## config.mk

```make
export PLATFORM = asap7
export DESIGN_NAME = hazard_controller
export DESIGN_NICKNAME = d
export VERILOG_FILES = /design/src/rtl/hazard_pkg.sv /design/src/rtl/forwarding_unit.sv /design/src/rtl/hazard_controller.sv
export SDC_FILE = /design/constraint.sdc
export NUM_CORES = 1
export LEC_CHECK = 0
export ABC_AREA = 1
export BUFFER_PORTS_ARGS = -buffer_cell BUFx2_ASAP7_75t_R
export CORE_ASPECT_RATIO = 2
export CORE_MARGIN = 0.75
export CORE_UTILIZATION = 41
export CORNER = BC
export DETAILED_ROUTE_END_ITERATION = 6
export PLACE_DENSITY_LB_ADDON = 0.05
export RECOVER_POWER = 50
export SLEW_MARGIN = 20
export SYNTH_ARGS = -nofsm -noshare
export SYNTH_HDL_FRONTEND = slang
export SYNTH_SLANG_ARGS = --single-unit
export TNS_END_PERCENT = 50
```

## constraint.sdc

```tcl
# times in ps, capacitances in fF
create_clock -name clk -period 405 [get_ports clk]
set_input_delay 20.25 -clock clk [delete_from_list [all_inputs] [get_ports clk]]
set_output_delay 20.25 -clock clk [all_outputs]
set_load 1 [all_outputs]
```

## src/rtl/hazard_pkg.sv

```systemverilog
// Shared types for the pipeline hazard controller: FSM states, forwarding
// select encodings and the load-use detection helper.
package hazard_pkg;

  localparam int unsigned REG_W = 5;

  typedef logic [REG_W-1:0] regIdx_t;

  typedef enum logic [1:0] {
    RUN     = 2'b00,
    MEMWAIT = 2'b01,
    ERROR   = 2'b10
  } hazardState_t;

  typedef enum logic [1:0] {
    FWD_REG = 2'b00,
    FWD_WB  = 2'b01,
    FWD_MEM = 2'b10
  } fwdSel_t;

  // A load in EX whose destination feeds a source the ID instruction actually reads.
  function automatic logic loadUseHazard(
    input logic    exMemRead,
    input regIdx_t exDst,
    input regIdx_t idRs,
    input regIdx_t idRt,
    input logic    idUsesRt
  );
    return exMemRead && (exDst != '0) &&
           ((exDst == idRs) || (idUsesRt && (exDst == idRt)));
  endfunction

endpackage

```

## src/rtl/forwarding_unit.sv

```systemverilog
// Selects the EX operand source for one source register; MEM beats WB and
// register 0 is never forwarded.
module forwarding_unit
  import hazard_pkg::*;
(
  input  logic [REG_W-1:0] srcReg,
  input  logic [REG_W-1:0] memDst,
  input  logic             memRegWrite,
  input  logic [REG_W-1:0] wbDst,
  input  logic             wbRegWrite,
  output fwdSel_t          fwdSel
);

  always_comb begin
    fwdSel = FWD_REG;
    if (memRegWrite && (memDst != '0) && (memDst == srcReg)) begin
      fwdSel = FWD_MEM;
    end else if (wbRegWrite && (wbDst != '0) && (wbDst == srcReg)) begin
      fwdSel = FWD_WB;
    end
  end

endmodule

```

## src/rtl/hazard_controller.sv

```systemverilog
// Pipeline hazard controller: stage enables/flushes for memory stalls,
// redirects and load-use bubbles, operand forwarding, and statistics.
module hazard_controller
  import hazard_pkg::*;
#(
  parameter int unsigned WAIT_LIMIT = 255,
  parameter int unsigned CNT_W      = 16
) (
  input  logic             clk,
  input  logic             reset,
  input  logic [REG_W-1:0] id_rs,
  input  logic [REG_W-1:0] id_rt,
  input  logic             id_uses_rt,
  input  logic [REG_W-1:0] ex_rs,
  input  logic [REG_W-1:0] ex_rt,
  input  logic [REG_W-1:0] ex_dst,
  input  logic             ex_memread,
  input  logic             ex_redirect,
  input  logic [REG_W-1:0] mem_dst,
  input  logic [REG_W-1:0] wb_dst,
  input  logic             mem_regwrite,
  input  logic             wb_regwrite,
  input  logic             mem_busy,
  output logic             pc_en,
  output logic             ifid_en,
  output logic             idex_en,
  output logic             exmem_en,
  output logic             memwb_en,
  output logic             ifid_flush,
  output logic             idex_flush,
  output logic [1:0]       fwd_a,
  output logic [1:0]       fwd_b,
  output logic [CNT_W-1:0] stall_cnt,
  output logic [CNT_W-1:0] flush_cnt,
  output logic             error
);

  localparam int unsigned WAIT_W = $clog2(WAIT_LIMIT + 1);
  localparam logic [WAIT_W-1:0] WAIT_LAST = WAIT_W'(WAIT_LIMIT - 1);

  hazardState_t      state;
  hazardState_t      nextState;
  logic [WAIT_W-1:0] waitCnt;
  logic              waitInc;
  logic              waitClr;
  logic              stallInc;
  logic              flushInc;
  logic              loadUse;
  fwdSel_t           fwdSelA;
  fwdSel_t           fwdSelB;

  assign loadUse = loadUseHazard(ex_memread, ex_dst, id_rs, id_rt, id_uses_rt);

  forwarding_unit uFwdA (
    .srcReg      (ex_rs),
    .memDst      (mem_dst),
    .memRegWrite (mem_regwrite),
    .wbDst       (wb_dst),
    .wbRegWrite  (wb_regwrite),
    .fwdSel      (fwdSelA)
  );

  forwarding_unit uFwdB (
    .srcReg      (ex_rt),
    .memDst      (mem_dst),
    .memRegWrite (mem_regwrite),
    .wbDst       (wb_dst),
    .wbRegWrite  (wb_regwrite),
    .fwdSel      (fwdSelB)
  );

  // Forwarding stays live in every state; only reset forces the regfile path.
  assign fwd_a = reset ? 2'(FWD_REG) : 2'(fwdSelA);
  assign fwd_b = reset ? 2'(FWD_REG) : 2'(fwdSelB);
  assign error = (state == ERROR) && !reset;

  // Next state and stage controls; reset leaves the run-through defaults.
  always_comb begin
    nextState  = state;
    pc_en      = 1'b1;
    ifid_en    = 1'b1;
    idex_en    = 1'b1;
    exmem_en   = 1'b1;
    memwb_en   = 1'b1;
    ifid_flush = 1'b0;
    idex_flush = 1'b0;
    waitInc    = 1'b0;
    waitClr    = 1'b0;
    stallInc   = 1'b0;
    flushInc   = 1'b0;

    if (reset) begin
      nextState = RUN;
    end else begin
      case (state)
        RUN, MEMWAIT: begin
          if (mem_busy) begin
            pc_en    = 1'b0;
            ifid_en  = 1'b0;
            idex_en  = 1'b0;
            exmem_en = 1'b0;
            memwb_en = 1'b0;
            waitInc  = 1'b1;
            stallInc = 1'b1;
            nextState = (waitCnt == WAIT_LAST) ? ERROR : MEMWAIT;
          end else begin
            waitClr   = 1'b1;
            nextState = RUN;
            if (ex_redirect) begin
              ifid_flush = 1'b1;
              idex_flush = 1'b1;
              flushInc   = 1'b1;
            end else if (loadUse) begin
              pc_en      = 1'b0;
              ifid_en    = 1'b0;
              idex_flush = 1'b1;
              stallInc   = 1'b1;
            end
          end
        end
        default: begin
          pc_en     = 1'b0;
          ifid_en   = 1'b0;
          idex_en   = 1'b0;
          exmem_en  = 1'b0;
          memwb_en  = 1'b0;
          nextState = ERROR;
        end
      endcase
    end
  end

  always_ff @(posedge clk) begin
    if (reset) begin
      state <= RUN;
    end else begin
      state <= nextState;
    end
  end

  // Consecutive busy cycles; never exceeds WAIT_LIMIT since that edge enters ERROR.
  always_ff @(posedge clk) begin
    if (reset || waitClr) begin
      waitCnt <= '0;
    end else if (waitInc) begin
      waitCnt <= waitCnt + WAIT_W'(1);
    end
  end

  // Saturating statistics.
  always_ff @(posedge clk) begin
    if (reset) begin
      stall_cnt <= '0;
      flush_cnt <= '0;
    end else begin
      if (stallInc && (stall_cnt != '1)) begin
        stall_cnt <= stall_cnt + CNT_W'(1);
      end
      if (flushInc && (flush_cnt != '1)) begin
        flush_cnt <= flush_cnt + CNT_W'(1);
      end
    end
  end

endmodule

```

======== Word-level counts from Yosys, hierarchy flattened ========
Cells that the tools add are included.
Widths: inputs -> output; s select.
storage, ports and cells
  bits in registers ....................... 42
  bits of input ports ..................... 43
  output and inout port bits .............. 44
cells by class
  add/subtract/negate cells ............... 3
  equality and inequality tests ........... 11
  mux-type cells .......................... 34
  bitwise operators ....................... 2
  reduce and logical (&&, ||, !) cells .... 21
operator list
  kind                   count
  $add 16x1->16 const B  2
  $ne 16x16->1 const B   2
  $eq 5x5->1             6
  $mux 1                 27
  $reduce_bool 5->1      3
  $mux 2                 7
  $logic_and 1x1->1      12
  $add 8x1->8 const B    1
  $eq 8x8->1 const B     1
  $reduce_or 3->1        1
  $eq 2x1->1 const B     1
  $eq 2x2->1 const B     1
  $logic_not 2->1        1
  $logic_or 1x1->1       2
  $not 1->1              2
  $reduce_or 2->1        1
  $logic_not 1->1        1

======== Longest topological paths before layout ========
Gate-level depths: netlist (run 1).
  word-level depth ........................ 10
  gate-level depth with buffers ........... 9
  depth with buffers taken out ............ 9

======== Hierarchy ========
Synthesis (run 1) repeated with hierarchy kept, for this count alone.
unflattened totals
  cell total of the unflattened synthesis .. 382
  area, all modules ....................... 47.545 um^2
modules (own cells, without submodules)
  module             instances  cells an instance  area each (um^2)
  hazard_controller  1          326                40.080
  forwarding_unit    2          28                 3.732

======== Least setup slack after synthesis (run 1) ========
OpenSTA, ideal clock, no wires.
  path type ............................... register to register
  start point ............................. register stall_cnt[0]
  end point ............................... register stall_cnt[10]
  setup time .............................. 13.9 ps
  arrival ................................. 203.1 ps
  data required time ...................... 391.1 ps
  path slack .............................. 188.0 ps
  stages on the path, launching flop included .. 10
  buffers on the path ..................... 1
  path through ............................ DFFHQNx1 -> NOR2x2 -> NAND3x2 -> NOR3x2 -> NAND3x2 -> OAI21x1 -> NOR2x2 -> BUFx12f -> NAND2x2 -> AOI21x1
on the way
  cells in the longest elaborated chain, start to end .. 2
RTL lines
  item                                                                   line                      text
  start, declared                                                        hazard_controller.sv:33   output logic [CNT_W-1:0] stall_cnt,
  start signal, assigned                                                 hazard_controller.sv:157  stall_cnt <= stall_cnt + CNT_W'(1);
  parallel branches: the longest is 2 deep, another holds $add 16x1->16  -
Several ways; the timed one is not identified.
A chain may end at the register's enable or synchronous reset.

======== Final worst setup path (run 1) ========
  start point ............................. register flush_cnt[0]
  end point ............................... register flush_cnt[15]
on the way
  cells in the longest elaborated chain, start to end .. 2
RTL lines
  item                                                                   line                      text
  start, declared                                                        hazard_controller.sv:34   output logic [CNT_W-1:0] flush_cnt,
  start signal, assigned                                                 hazard_controller.sv:160  flush_cnt <= flush_cnt + CNT_W'(1);
  parallel branches: the longest is 2 deep, another holds $add 16x1->16  -
Several ways; the timed one is not identified.

==> results of run 1 <==
cell type report:
class / instances / area [um2]
inverter: 64 / 2.83
sequential: 42 / 12.2
tap: 110 / 3.21
fill: 658 / 55.7
clock buffer: 8 / 0.933
timing repair buffer: 90 / 6.60
multi-input combinational: 264 / 30.7
synth_stat cells (all sizes together), types with 3 or more instances:
cell type  instances  share of area
INV               64          0.062
NAND2             46          0.098
DFFHQN            42           0.26
NOR2              42          0.083
XOR2              40           0.14
AOI21             37          0.091
OAI21             26          0.064
BUF               14          0.028
AND3              13          0.024
AO21              12          0.022
AND2              11          0.020
OA21               6          0.013
XNOR2              6          0.020
NAND3              5          0.023
NOR3               4          0.016
AND5               3         0.0074
AOI211             3          0.011
OR5                3         0.0074
report_power, final:
part / total (mW) / leakage [nW] / switching, mW / internal [mW]
sequential: 0.158 / 6.92 / 0.00142 / 0.157
clock: 0.109 / 0.739 / 0.0539 / 0.0554
combinational: 0.0689 / 27.6 / 0.0350 / 0.0338
total: 0.336 / 35.3 / 0.0904 / 0.246
cells by family (layout without fill, tap and decap cells):
logic type             Yosys count  count (layout)  share of synthesized area
AO/OA/AOI/OAI                   84              84                      0.202
XOR/XNOR                        46              46                      0.157
buffers and inverters           78             162                     0.0898
flip-flops                      42              42                      0.259
AND/OR/NAND/NOR                134             134                      0.292
through the flow:
step           instances  power [mW]
6_report             578       0.336
4_1_cts              578       0.339
3_5_place_dp         569       0.234
5_1_grt              578       0.345
2_1_floorplan        384       0.216
3_3_place_gp         569       0.233
critical path, cell delays in order, from the launching register on:
cell      delay (ps)
DFFHQNx1          51
OR4x1             40
NOR2x2            21
NAND3x1           19
OA21x2            45
INVx2             29
NAND2x1           11
AOI21x1           10
worst max-delay path by stage:
stage,endpoint,slack [ps],cells past startpoint
floorplan,stall_cnt[10],188,9
global placement,stall_cnt[2],167,10
detailed placement,stall_cnt[3],165,10
CTS,flush_cnt[15],162,7
global route,flush_cnt[15],152,7
finish,flush_cnt[15],163,7
flip-flops by register name (all words and copies together) (netlist names):
name       flops
stall_cnt     16
waitCnt        8
state          2
flush_cnt     16
metal layers:
metal	up-vias	GRT usage	part of all wire
M7	-	0	0
M6	0	0	0
M5	0	0.0386	0.063
M4	52	0.0229	0.060
M3	141	0.187	0.57
M2	1666	0.129	0.31
M1	1369	-	-
==> metrics.cfg, run 1 <==
[die]
pin_count = 87
num_rows = 55
start_util = 0.421
core_area_um2 = 112
die_y_um = 16.7
die_area_um2 = 152
die_w_um = 9.09

[worst_setup_path]
worstPathArrival_ps = 272
crit_start = flush_cnt[0]
cp-end-kind = register
rr_startpoint = flush_cnt[0]
r2r-end = flush_cnt[15]
cp.required_ps = 435
path_max_fanout = 18
rrSetupSlack_ps = 163
critical_path_class = register to register
critPathLaunchType = register
reg2regPathDepth = 7

[drt]
m4_length_um = 55
wl_per_cell_um = 1.58
drc = 0
wl_m3_um = 517
viasPerCell = 5.58
wirelength_m2_um = 283
ant_nets = 0
vias = 3228
firstDrtPassIters = 2
drt_iter0_drc = 14
wirelength_um = 914

[timing]
fin_skew_ps = 2.99
maxSlewViolCount = 0
fmax_mhz = 4130
max_slew_margin = 0.699
tns_ps = 0
period_minus_slack_ps = 242
finalHoldViolCount = 0
period_share = 0.597
fin_ws_ps = 163
grt_setup_unrepaired = false
worst_hold_slack_ps = 4.59
worst_pin_slew_ps = 96.3
finalSetupViolations = 0

[placement]
gp_congestion = 0.590
place_hpwl_um = 776
io_buffers = 86
dpl-instance-area_um2 = 55.6
place_ws_ps = 165

[synthesis]
ys_seq_elements = 42
synth_flop_cell = DFFHQNx1
async_reset_ff_frac = 0
syn_inst = 384
synth-warning-count = 1
ys_seq_area_frac = 0.259
synth_nets = 427
yosysUniqueCellTypes = 32
netlist_area_um2 = 47.2
avgSynthCellArea_um2 = 0.123

[clock_network]
cts-root-buf = BUFx4
cts_made_buffers = 5
clockBufferDepth = 2
cts_resized = 0
cts_setup_buffers = 0
cts.sinks = 42
tritoncts = done
path_clk_slew_ps = 20
insertion_delay_ps = 43
cts_hold_buffers = 1
htree_num_levels = 2

[finish]
finalNetCount = 510
mostFrequentLayoutCells = BUFx2, INVx1, DFFHQNx1
drive_gt1_frac = 0.387
syn2layout_area_growth_pct = 19.8
final_common_cell = BUFx2
fin_area_um2 = 56.6
antennaDiodeCount = 0
postLayoutCoreUtil = 0.504

[pwr]
power_density_mw_per_mm2 = 5940
leakage_nw = 35.3
irDropWorstVdd_mv = 2.41

[status]
outcome = completed

[hold_path]
worstHoldPathCells = 3
worstHoldStart = mem_busy
holdPathEnd = waitCnt[0]
hold_class = primary input to register

[grt]
grt_max_degree = 24
grt_pass1_vias = 3462
grt_use_total = 0.0789
overflow = 0
grt_first_pass_wirelength_mm = 1.49

[run]
cap_viol_max_count = 0

Note: power is estimated with default switching activity, not from simulation.
==> inputs of run 2 (changes only) <==
==> constraint.sdc (replaced) <==
# times in ps, capacitances in fF
create_clock -name clk -period 230 [get_ports clk]
set_input_delay 11.5 -clock clk [delete_from_list [all_inputs] [get_ports clk]]
set_output_delay 11.5 -clock clk [all_outputs]
set_load 1 [all_outputs]
==> metrics.cfg, run 2 (synthesis results as in run 1) <==
[finish]
top_regs = flush_cnt x16, stall_cnt x16, waitCnt x8  ; unchanged
final_common_cell = BUFx2  ; unchanged
finalNetCount = 520  ; was 510
antennaDiodeCount = 0  ; unchanged
mostFrequentLayoutCells = BUFx2, INVx1, DFFHQNx1  ; unchanged
drive_gt1_frac = 0.404  ; was 0.387
syn2layout_area_growth_pct = 21.3  ; was 19.8%

[die]
die_w_um = 9.09  ; unchanged
die_y_um = 16.7  ; unchanged
core_area_um2 = 112  ; unchanged
pin_count = 87  ; unchanged
die_area_um2 = 152  ; unchanged
num_rows = 55  ; unchanged
start_util = 0.421  ; unchanged

[status]
outcome = completed  ; unchanged

[timing]
tns_ps = 0  ; unchanged
worst_pin_slew_ps = 90.0  ; was 96.3 ps
fmax_mhz = 4600  ; was 4130 MHz
maxSlewViolCount = 0  ; unchanged
period_share = 0.945  ; was 0.597
max_slew_margin = 0.719  ; was 0.699
finalHoldViolCount = 0  ; unchanged
fin_skew_ps = 2.19  ; was 2.99 ps
grt_setup_unrepaired = false  ; unchanged
finalSetupViolations = 0  ; unchanged
period_minus_slack_ps = 217  ; was 242 ps
worst_hold_slack_ps = 7.12  ; was 4.59 ps

[worst_setup_path]
reg2regPathDepth = 9  ; was 7
worstPathArrival_ps = 249  ; was 272 ps
path_max_fanout = 14  ; was 18
crit_start = stall_cnt[0]  ; was flush_cnt[0]
slowest_stage = DFFHQNx2  ; was DFFHQNx1
rrSetupSlack_ps = 13  ; was 163 ps
cp.required_ps = 261  ; was 435 ps
r2r-end = stall_cnt[7]  ; was flush_cnt[15]
rr_startpoint = stall_cnt[0]  ; was flush_cnt[0]
critical_path_class = register to register  ; unchanged
cp-end-kind = register  ; unchanged
cp_slowest_stage_delay_ps = 51  ; about the same
path_cells = NOR2x2 -> NAND3x2 -> NOR3x2 -> NAND3x2 -> OAI21x1 -> NOR2x2 -> BUFx6f -> NAND2x2 -> AOI21x1  ; was OR4x1 -> NOR2x2 -> NAND3x1 -> OA21x2 -> INVx2 -> NAND2x1 -> AOI21x1
critPathLaunchType = register  ; unchanged

[grt]
use_m2 = 0.138  ; was 0.129
overflow = 0  ; unchanged
grt_busiest_layer = M3  ; unchanged
grt_max_degree = 31  ; was 24
grt_use_total = 0.0793  ; was 0.0789
grt_first_pass_wirelength_mm = 1.51  ; was 1.49 mm
use_m4 = 0.0226  ; was 0.0229
grtUsagem3 = 0.181  ; was 0.187
grt_pass1_vias = 3505  ; was 3462

[placement]
place_hpwl_um = 773  ; was 776 um
io_buffers = 86  ; unchanged
gp_congestion = 0.594  ; was 0.590

[clock_network]
insertion_delay_ps = 43  ; about the same
htree_num_levels = 2  ; unchanged
clockBufferDepth = 2  ; unchanged
tritoncts = done  ; unchanged
cts_made_buffers = 5  ; unchanged
path_clk_slew_ps = 18  ; was 20 ps
cts-root-buf = BUFx4  ; unchanged
cts.sinks = 42  ; unchanged

[run]
cap_viol_max_count = 0  ; unchanged

[hold_path]
hold_class = primary input to register  ; unchanged
holdPathEnd = flush_cnt[7]  ; was waitCnt[0]
worstHoldStart = reset  ; was mem_busy
worstHoldPathCells = 5  ; was 3

[drt]
vias = 3288  ; was 3228
wirelength_m2_um = 301  ; was 283 um
drt_iter0_drc = 58  ; was 14
wl_m3_um = 501  ; was 517 um
wl_per_cell_um = 1.57  ; was 1.58 um
firstDrtPassIters = 3  ; was 2
ant_nets = 0  ; unchanged
viasPerCell = 5.59  ; was 5.58
m4_length_um = 59  ; was 55 um
drc = 0  ; unchanged
wirelength_um = 922  ; was 914 um

[pwr]
p_total_uw = 565  ; was 336 uW
irDropWorstVdd_mv = 3.57  ; was 2.41 mV
power_density_mw_per_mm2 = 9860  ; was 5940 mW/mm2
leakage_nw = 36.0  ; was 35.3 nW

run 2: worst max-delay path, delay by kind of cell, from the launching register on:
kind,cells,cell delay [ps]
flip-flops,1,51
AND/OR/NAND/NOR,6,91
buffers and inverters,1,24
AO/OA/AOI/OAI,2,30
run 2: layout make-up:
class / count / area, um2
Clock buffer: 7 / 0.656
Clock inverter: 1 / 0.0729
Fill cell: 634 / 55.0
Inverter: 64 / 2.86
Multi-Input combinational cell: 264 / 30.7
Sequential cell: 42 / 12.3
Tap cell: 110 / 3.21
Timing Repair Buffer: 100 / 7.48
run 2: how the worst max path moves through the flow:
stage | cells after the start | slack (ps) | end
2_1_floorplan | 9 | 13 | stall_cnt[10]
3_3_place_gp | 9 | 17 | stall_cnt[0]
4_1_cts | 9 | 10 | stall_cnt[7]
6_report | 9 | 13 | stall_cnt[7]
5_1_grt | 9 | 4 | stall_cnt[7]
3_5_place_dp | 9 | 15 | stall_cnt[7]
run 2: report_power, final:
part           switching [mW]  internal, mW
logic                  0.0635        0.0626
registers             0.00198         0.276
clock network          0.0947        0.0658
total                   0.160         0.404
run 2: what timing repair did:
item                                    CTS  global route
hold buffers                              3             0
gates resized for setup                   0             1
endpoints found under the hold margin     5             0
endpoints found under the setup margin    0             3
setup buffers                             0             0
run 2: metal layers:
metal,part of all wire,up-vias
M1,-,1389
M2,0.33,1691
M3,0.54,150
M4,0.064,58
M5,0.065,0
M6,0,0
M7,0,-
run 2: through the flow:
| step | cell area (um2) | cells | setup slack [ps] | util |
|---|---|---|---|---|
| 2_1_floorplan | 47.2 | 384 | 13.0 | - |
| 3_3_place_gp | 56.4 | 577 | 17.1 | 0.502 |
| 3_5_place_dp | 56.4 | 577 | 14.6 | 0.502 |
| 4_1_cts | 57.3 | 588 | 10.1 | 0.511 |
| 5_1_grt | 57.3 | 588 | 3.82 | 0.510 |
| 6_report | 57.3 | 588 | 12.6 | 0.510 |
==> inputs of run 3 (changes only) <==
--- a/config.mk
+++ b/config.mk
@@ -13,7 +13,7 @@
 export CORNER = BC
 export DETAILED_ROUTE_END_ITERATION = 6
 export PLACE_DENSITY_LB_ADDON = 0.05
-export RECOVER_POWER = 50
+export RECOVER_POWER = 100
 export SLEW_MARGIN = 20
 export SYNTH_ARGS = -nofsm -noshare
 export SYNTH_HDL_FRONTEND = slang
==> metrics.cfg, run 3 (synthesis results as in run 1) <==
[finish]
top_regs = flush_cnt x16, stall_cnt x16, waitCnt x8  ; unchanged
fillers = 638  ; was 634
antennaDiodeCount = 0  ; unchanged
mostFrequentLayoutCells = BUFx2, INVx1, DFFHQNx1  ; unchanged
syn2layout_area_growth_pct = 21.1  ; was 21.3%
instances_no_fill = 588  ; unchanged
drive_gt1_frac = 0.404  ; unchanged
final_common_cell = BUFx2  ; unchanged
multiInputGateArea_um2 = 30.7  ; unchanged
finalNetCount = 520  ; unchanged
seq_area_um2 = 12.3  ; unchanged

[timing]
finalSetupViolations = 0  ; unchanged
period_minus_slack_ps = 217  ; about the same
finalHoldViolCount = 0  ; unchanged
worst_pin_slew_ps = 90.8  ; was 90.0 ps
period_share = 0.944  ; was 0.945
max_slew_margin = 0.716  ; was 0.719
grt_setup_unrepaired = false  ; unchanged
worst_hold_slack_ps = 7.20  ; was 7.12 ps
fin_skew_ps = 2.21  ; was 2.19 ps
fmax_mhz = 4610  ; was 4600 MHz
maxSlewViolCount = 0  ; unchanged
tns_ps = 0  ; unchanged

[die]
die_w_um = 9.09  ; unchanged
pin_count = 87  ; unchanged
die_y_um = 16.7  ; unchanged
core_area_um2 = 112  ; unchanged
num_rows = 55  ; unchanged
start_util = 0.421  ; unchanged
die_area_um2 = 152  ; unchanged

[worst_setup_path]
path_cells = NOR2x2 -> NAND3x2 -> NOR3x2 -> NAND3x2 -> OAI21x1 -> NOR2x2 -> BUFx6f -> NAND2x2 -> AOI21x1  ; unchanged
cp-end-kind = register  ; unchanged
reg2regPathDepth = 9  ; unchanged
critPathLaunchType = register  ; unchanged
r2r-end = stall_cnt[7]  ; unchanged
slowest_stage = DFFHQNx2  ; unchanged
worstPathArrival_ps = 248  ; was 249 ps
cp_slowest_stage_delay_ps = 51  ; about the same
cp.required_ps = 261  ; about the same
path_max_fanout = 14  ; unchanged
rr_startpoint = stall_cnt[0]  ; unchanged
critical_path_class = register to register  ; unchanged
rrSetupSlack_ps = 13  ; about the same

[grt]
grt_use_total = 0.0793  ; unchanged
grt_max_degree = 31  ; unchanged
grt_pass1_vias = 3505  ; unchanged
grt_first_pass_wirelength_mm = 1.51  ; unchanged
overflow = 0  ; unchanged

[placement]
dp.cells = 577  ; unchanged
place_hpwl_um = 773  ; unchanged
io_buffers = 86  ; unchanged
gp_congestion = 0.594  ; unchanged

[clock_network]
htree_num_levels = 2  ; unchanged
cts_made_buffers = 5  ; unchanged
insertion_delay_ps = 42  ; was 43 ps
tritoncts = done  ; unchanged
path_clk_slew_ps = 18  ; about the same
cts-root-buf = BUFx4  ; unchanged
clockBufferDepth = 2  ; unchanged
cts.sinks = 42  ; unchanged

[drt]
wl_per_cell_um = 1.57  ; about the same
vias = 3284  ; was 3288
wirelength_um = 921  ; was 922 um
drc = 0  ; unchanged
viasPerCell = 5.59  ; about the same
firstDrtPassIters = 3  ; unchanged
ant_nets = 0  ; unchanged
drt_iter0_drc = 56  ; was 58

[pwr]
leakage_nw = 35.9  ; was 36.0 nW
irDropWorstVdd_mv = 3.56  ; was 3.57 mV
p_total_uw = 564  ; was 565 uW
power_density_mw_per_mm2 = 9860  ; about the same

[run]
cap_viol_max_count = 0  ; unchanged

[hold_path]
worstHoldPathCells = 5  ; unchanged
holdPathEnd = flush_cnt[7]  ; unchanged
worstHoldStart = reset  ; unchanged
hold_class = primary input to register  ; unchanged

[status]
outcome = completed  ; unchanged

==> run 3: timing repair <==
action / in CTS / in global routing
setup buffers: 0 / 0
resized for setup: 0 / 1
hold buffers: 3 / 0
endpoints found under the setup margin: 0 / 3
endpoints found under the hold margin: 5 / 0
==> run 3: area by class of cell <==
| type | count | area share |
|---|---|---|
| Multi-Input combinational cell | 264 | 0.537 |
| Sequential cell | 42 | 0.214 |
| Timing Repair Buffer | 100 | 0.130 |
| Tap cell | 110 | 0.0561 |
| Inverter | 64 | 0.0499 |
| Clock buffer | 7 | 0.0115 |
| Clock inverter | 1 | 0.00127 |
==> run 3: worst max path at each step <==
stage / start / end / slack [ps] / depth (start not counted)
after floorplan: stall_cnt[0] / stall_cnt[10] / 13 / 9
after global placement: stall_cnt[0] / stall_cnt[0] / 17 / 9
after detailed placement: stall_cnt[0] / stall_cnt[7] / 15 / 9
after CTS: stall_cnt[0] / stall_cnt[7] / 10 / 9
after global routing: stall_cnt[0] / stall_cnt[7] / 4 / 9
final: stall_cnt[0] / stall_cnt[7] / 13 / 9
==> run 3: critical path: cells and delay by family (launching register included) <==
family          cells  cell delay [ps]
flops               1               51
buf+inv             1               24
simple gates        6               91
compound gates      2               30
==> run 3: power breakdown <==
part           total, mW  switching (mW)  internal (mW)
combinational      0.126          0.0635         0.0623
clock              0.160          0.0947         0.0658
sequential         0.278         0.00197          0.276
total              0.564           0.160          0.404
==> run 3: metal layers <==
layer / up-vias / track usage / routed length (um)
M1: 1389 / - / -
M2: 1681 / 0.138 / 301
M3: 156 / 0.181 / 500
M4: 58 / 0.0226 / 59
M5: 0 / 0.0391 / 60
M6: 0 / 0 / 0
M7: - / 0 / 0
==> run 3: stage by stage <==
stage          setup slack (ps)  utilization  cell area, um2
4_1_cts                    10.1        0.511            57.3
3_3_place_gp               17.1        0.502            56.4
6_report                   13.0        0.510            57.2
2_1_floorplan              13.0            -            47.2
3_5_place_dp               14.6        0.502            56.4
5_1_grt                    4.12        0.510            57.2
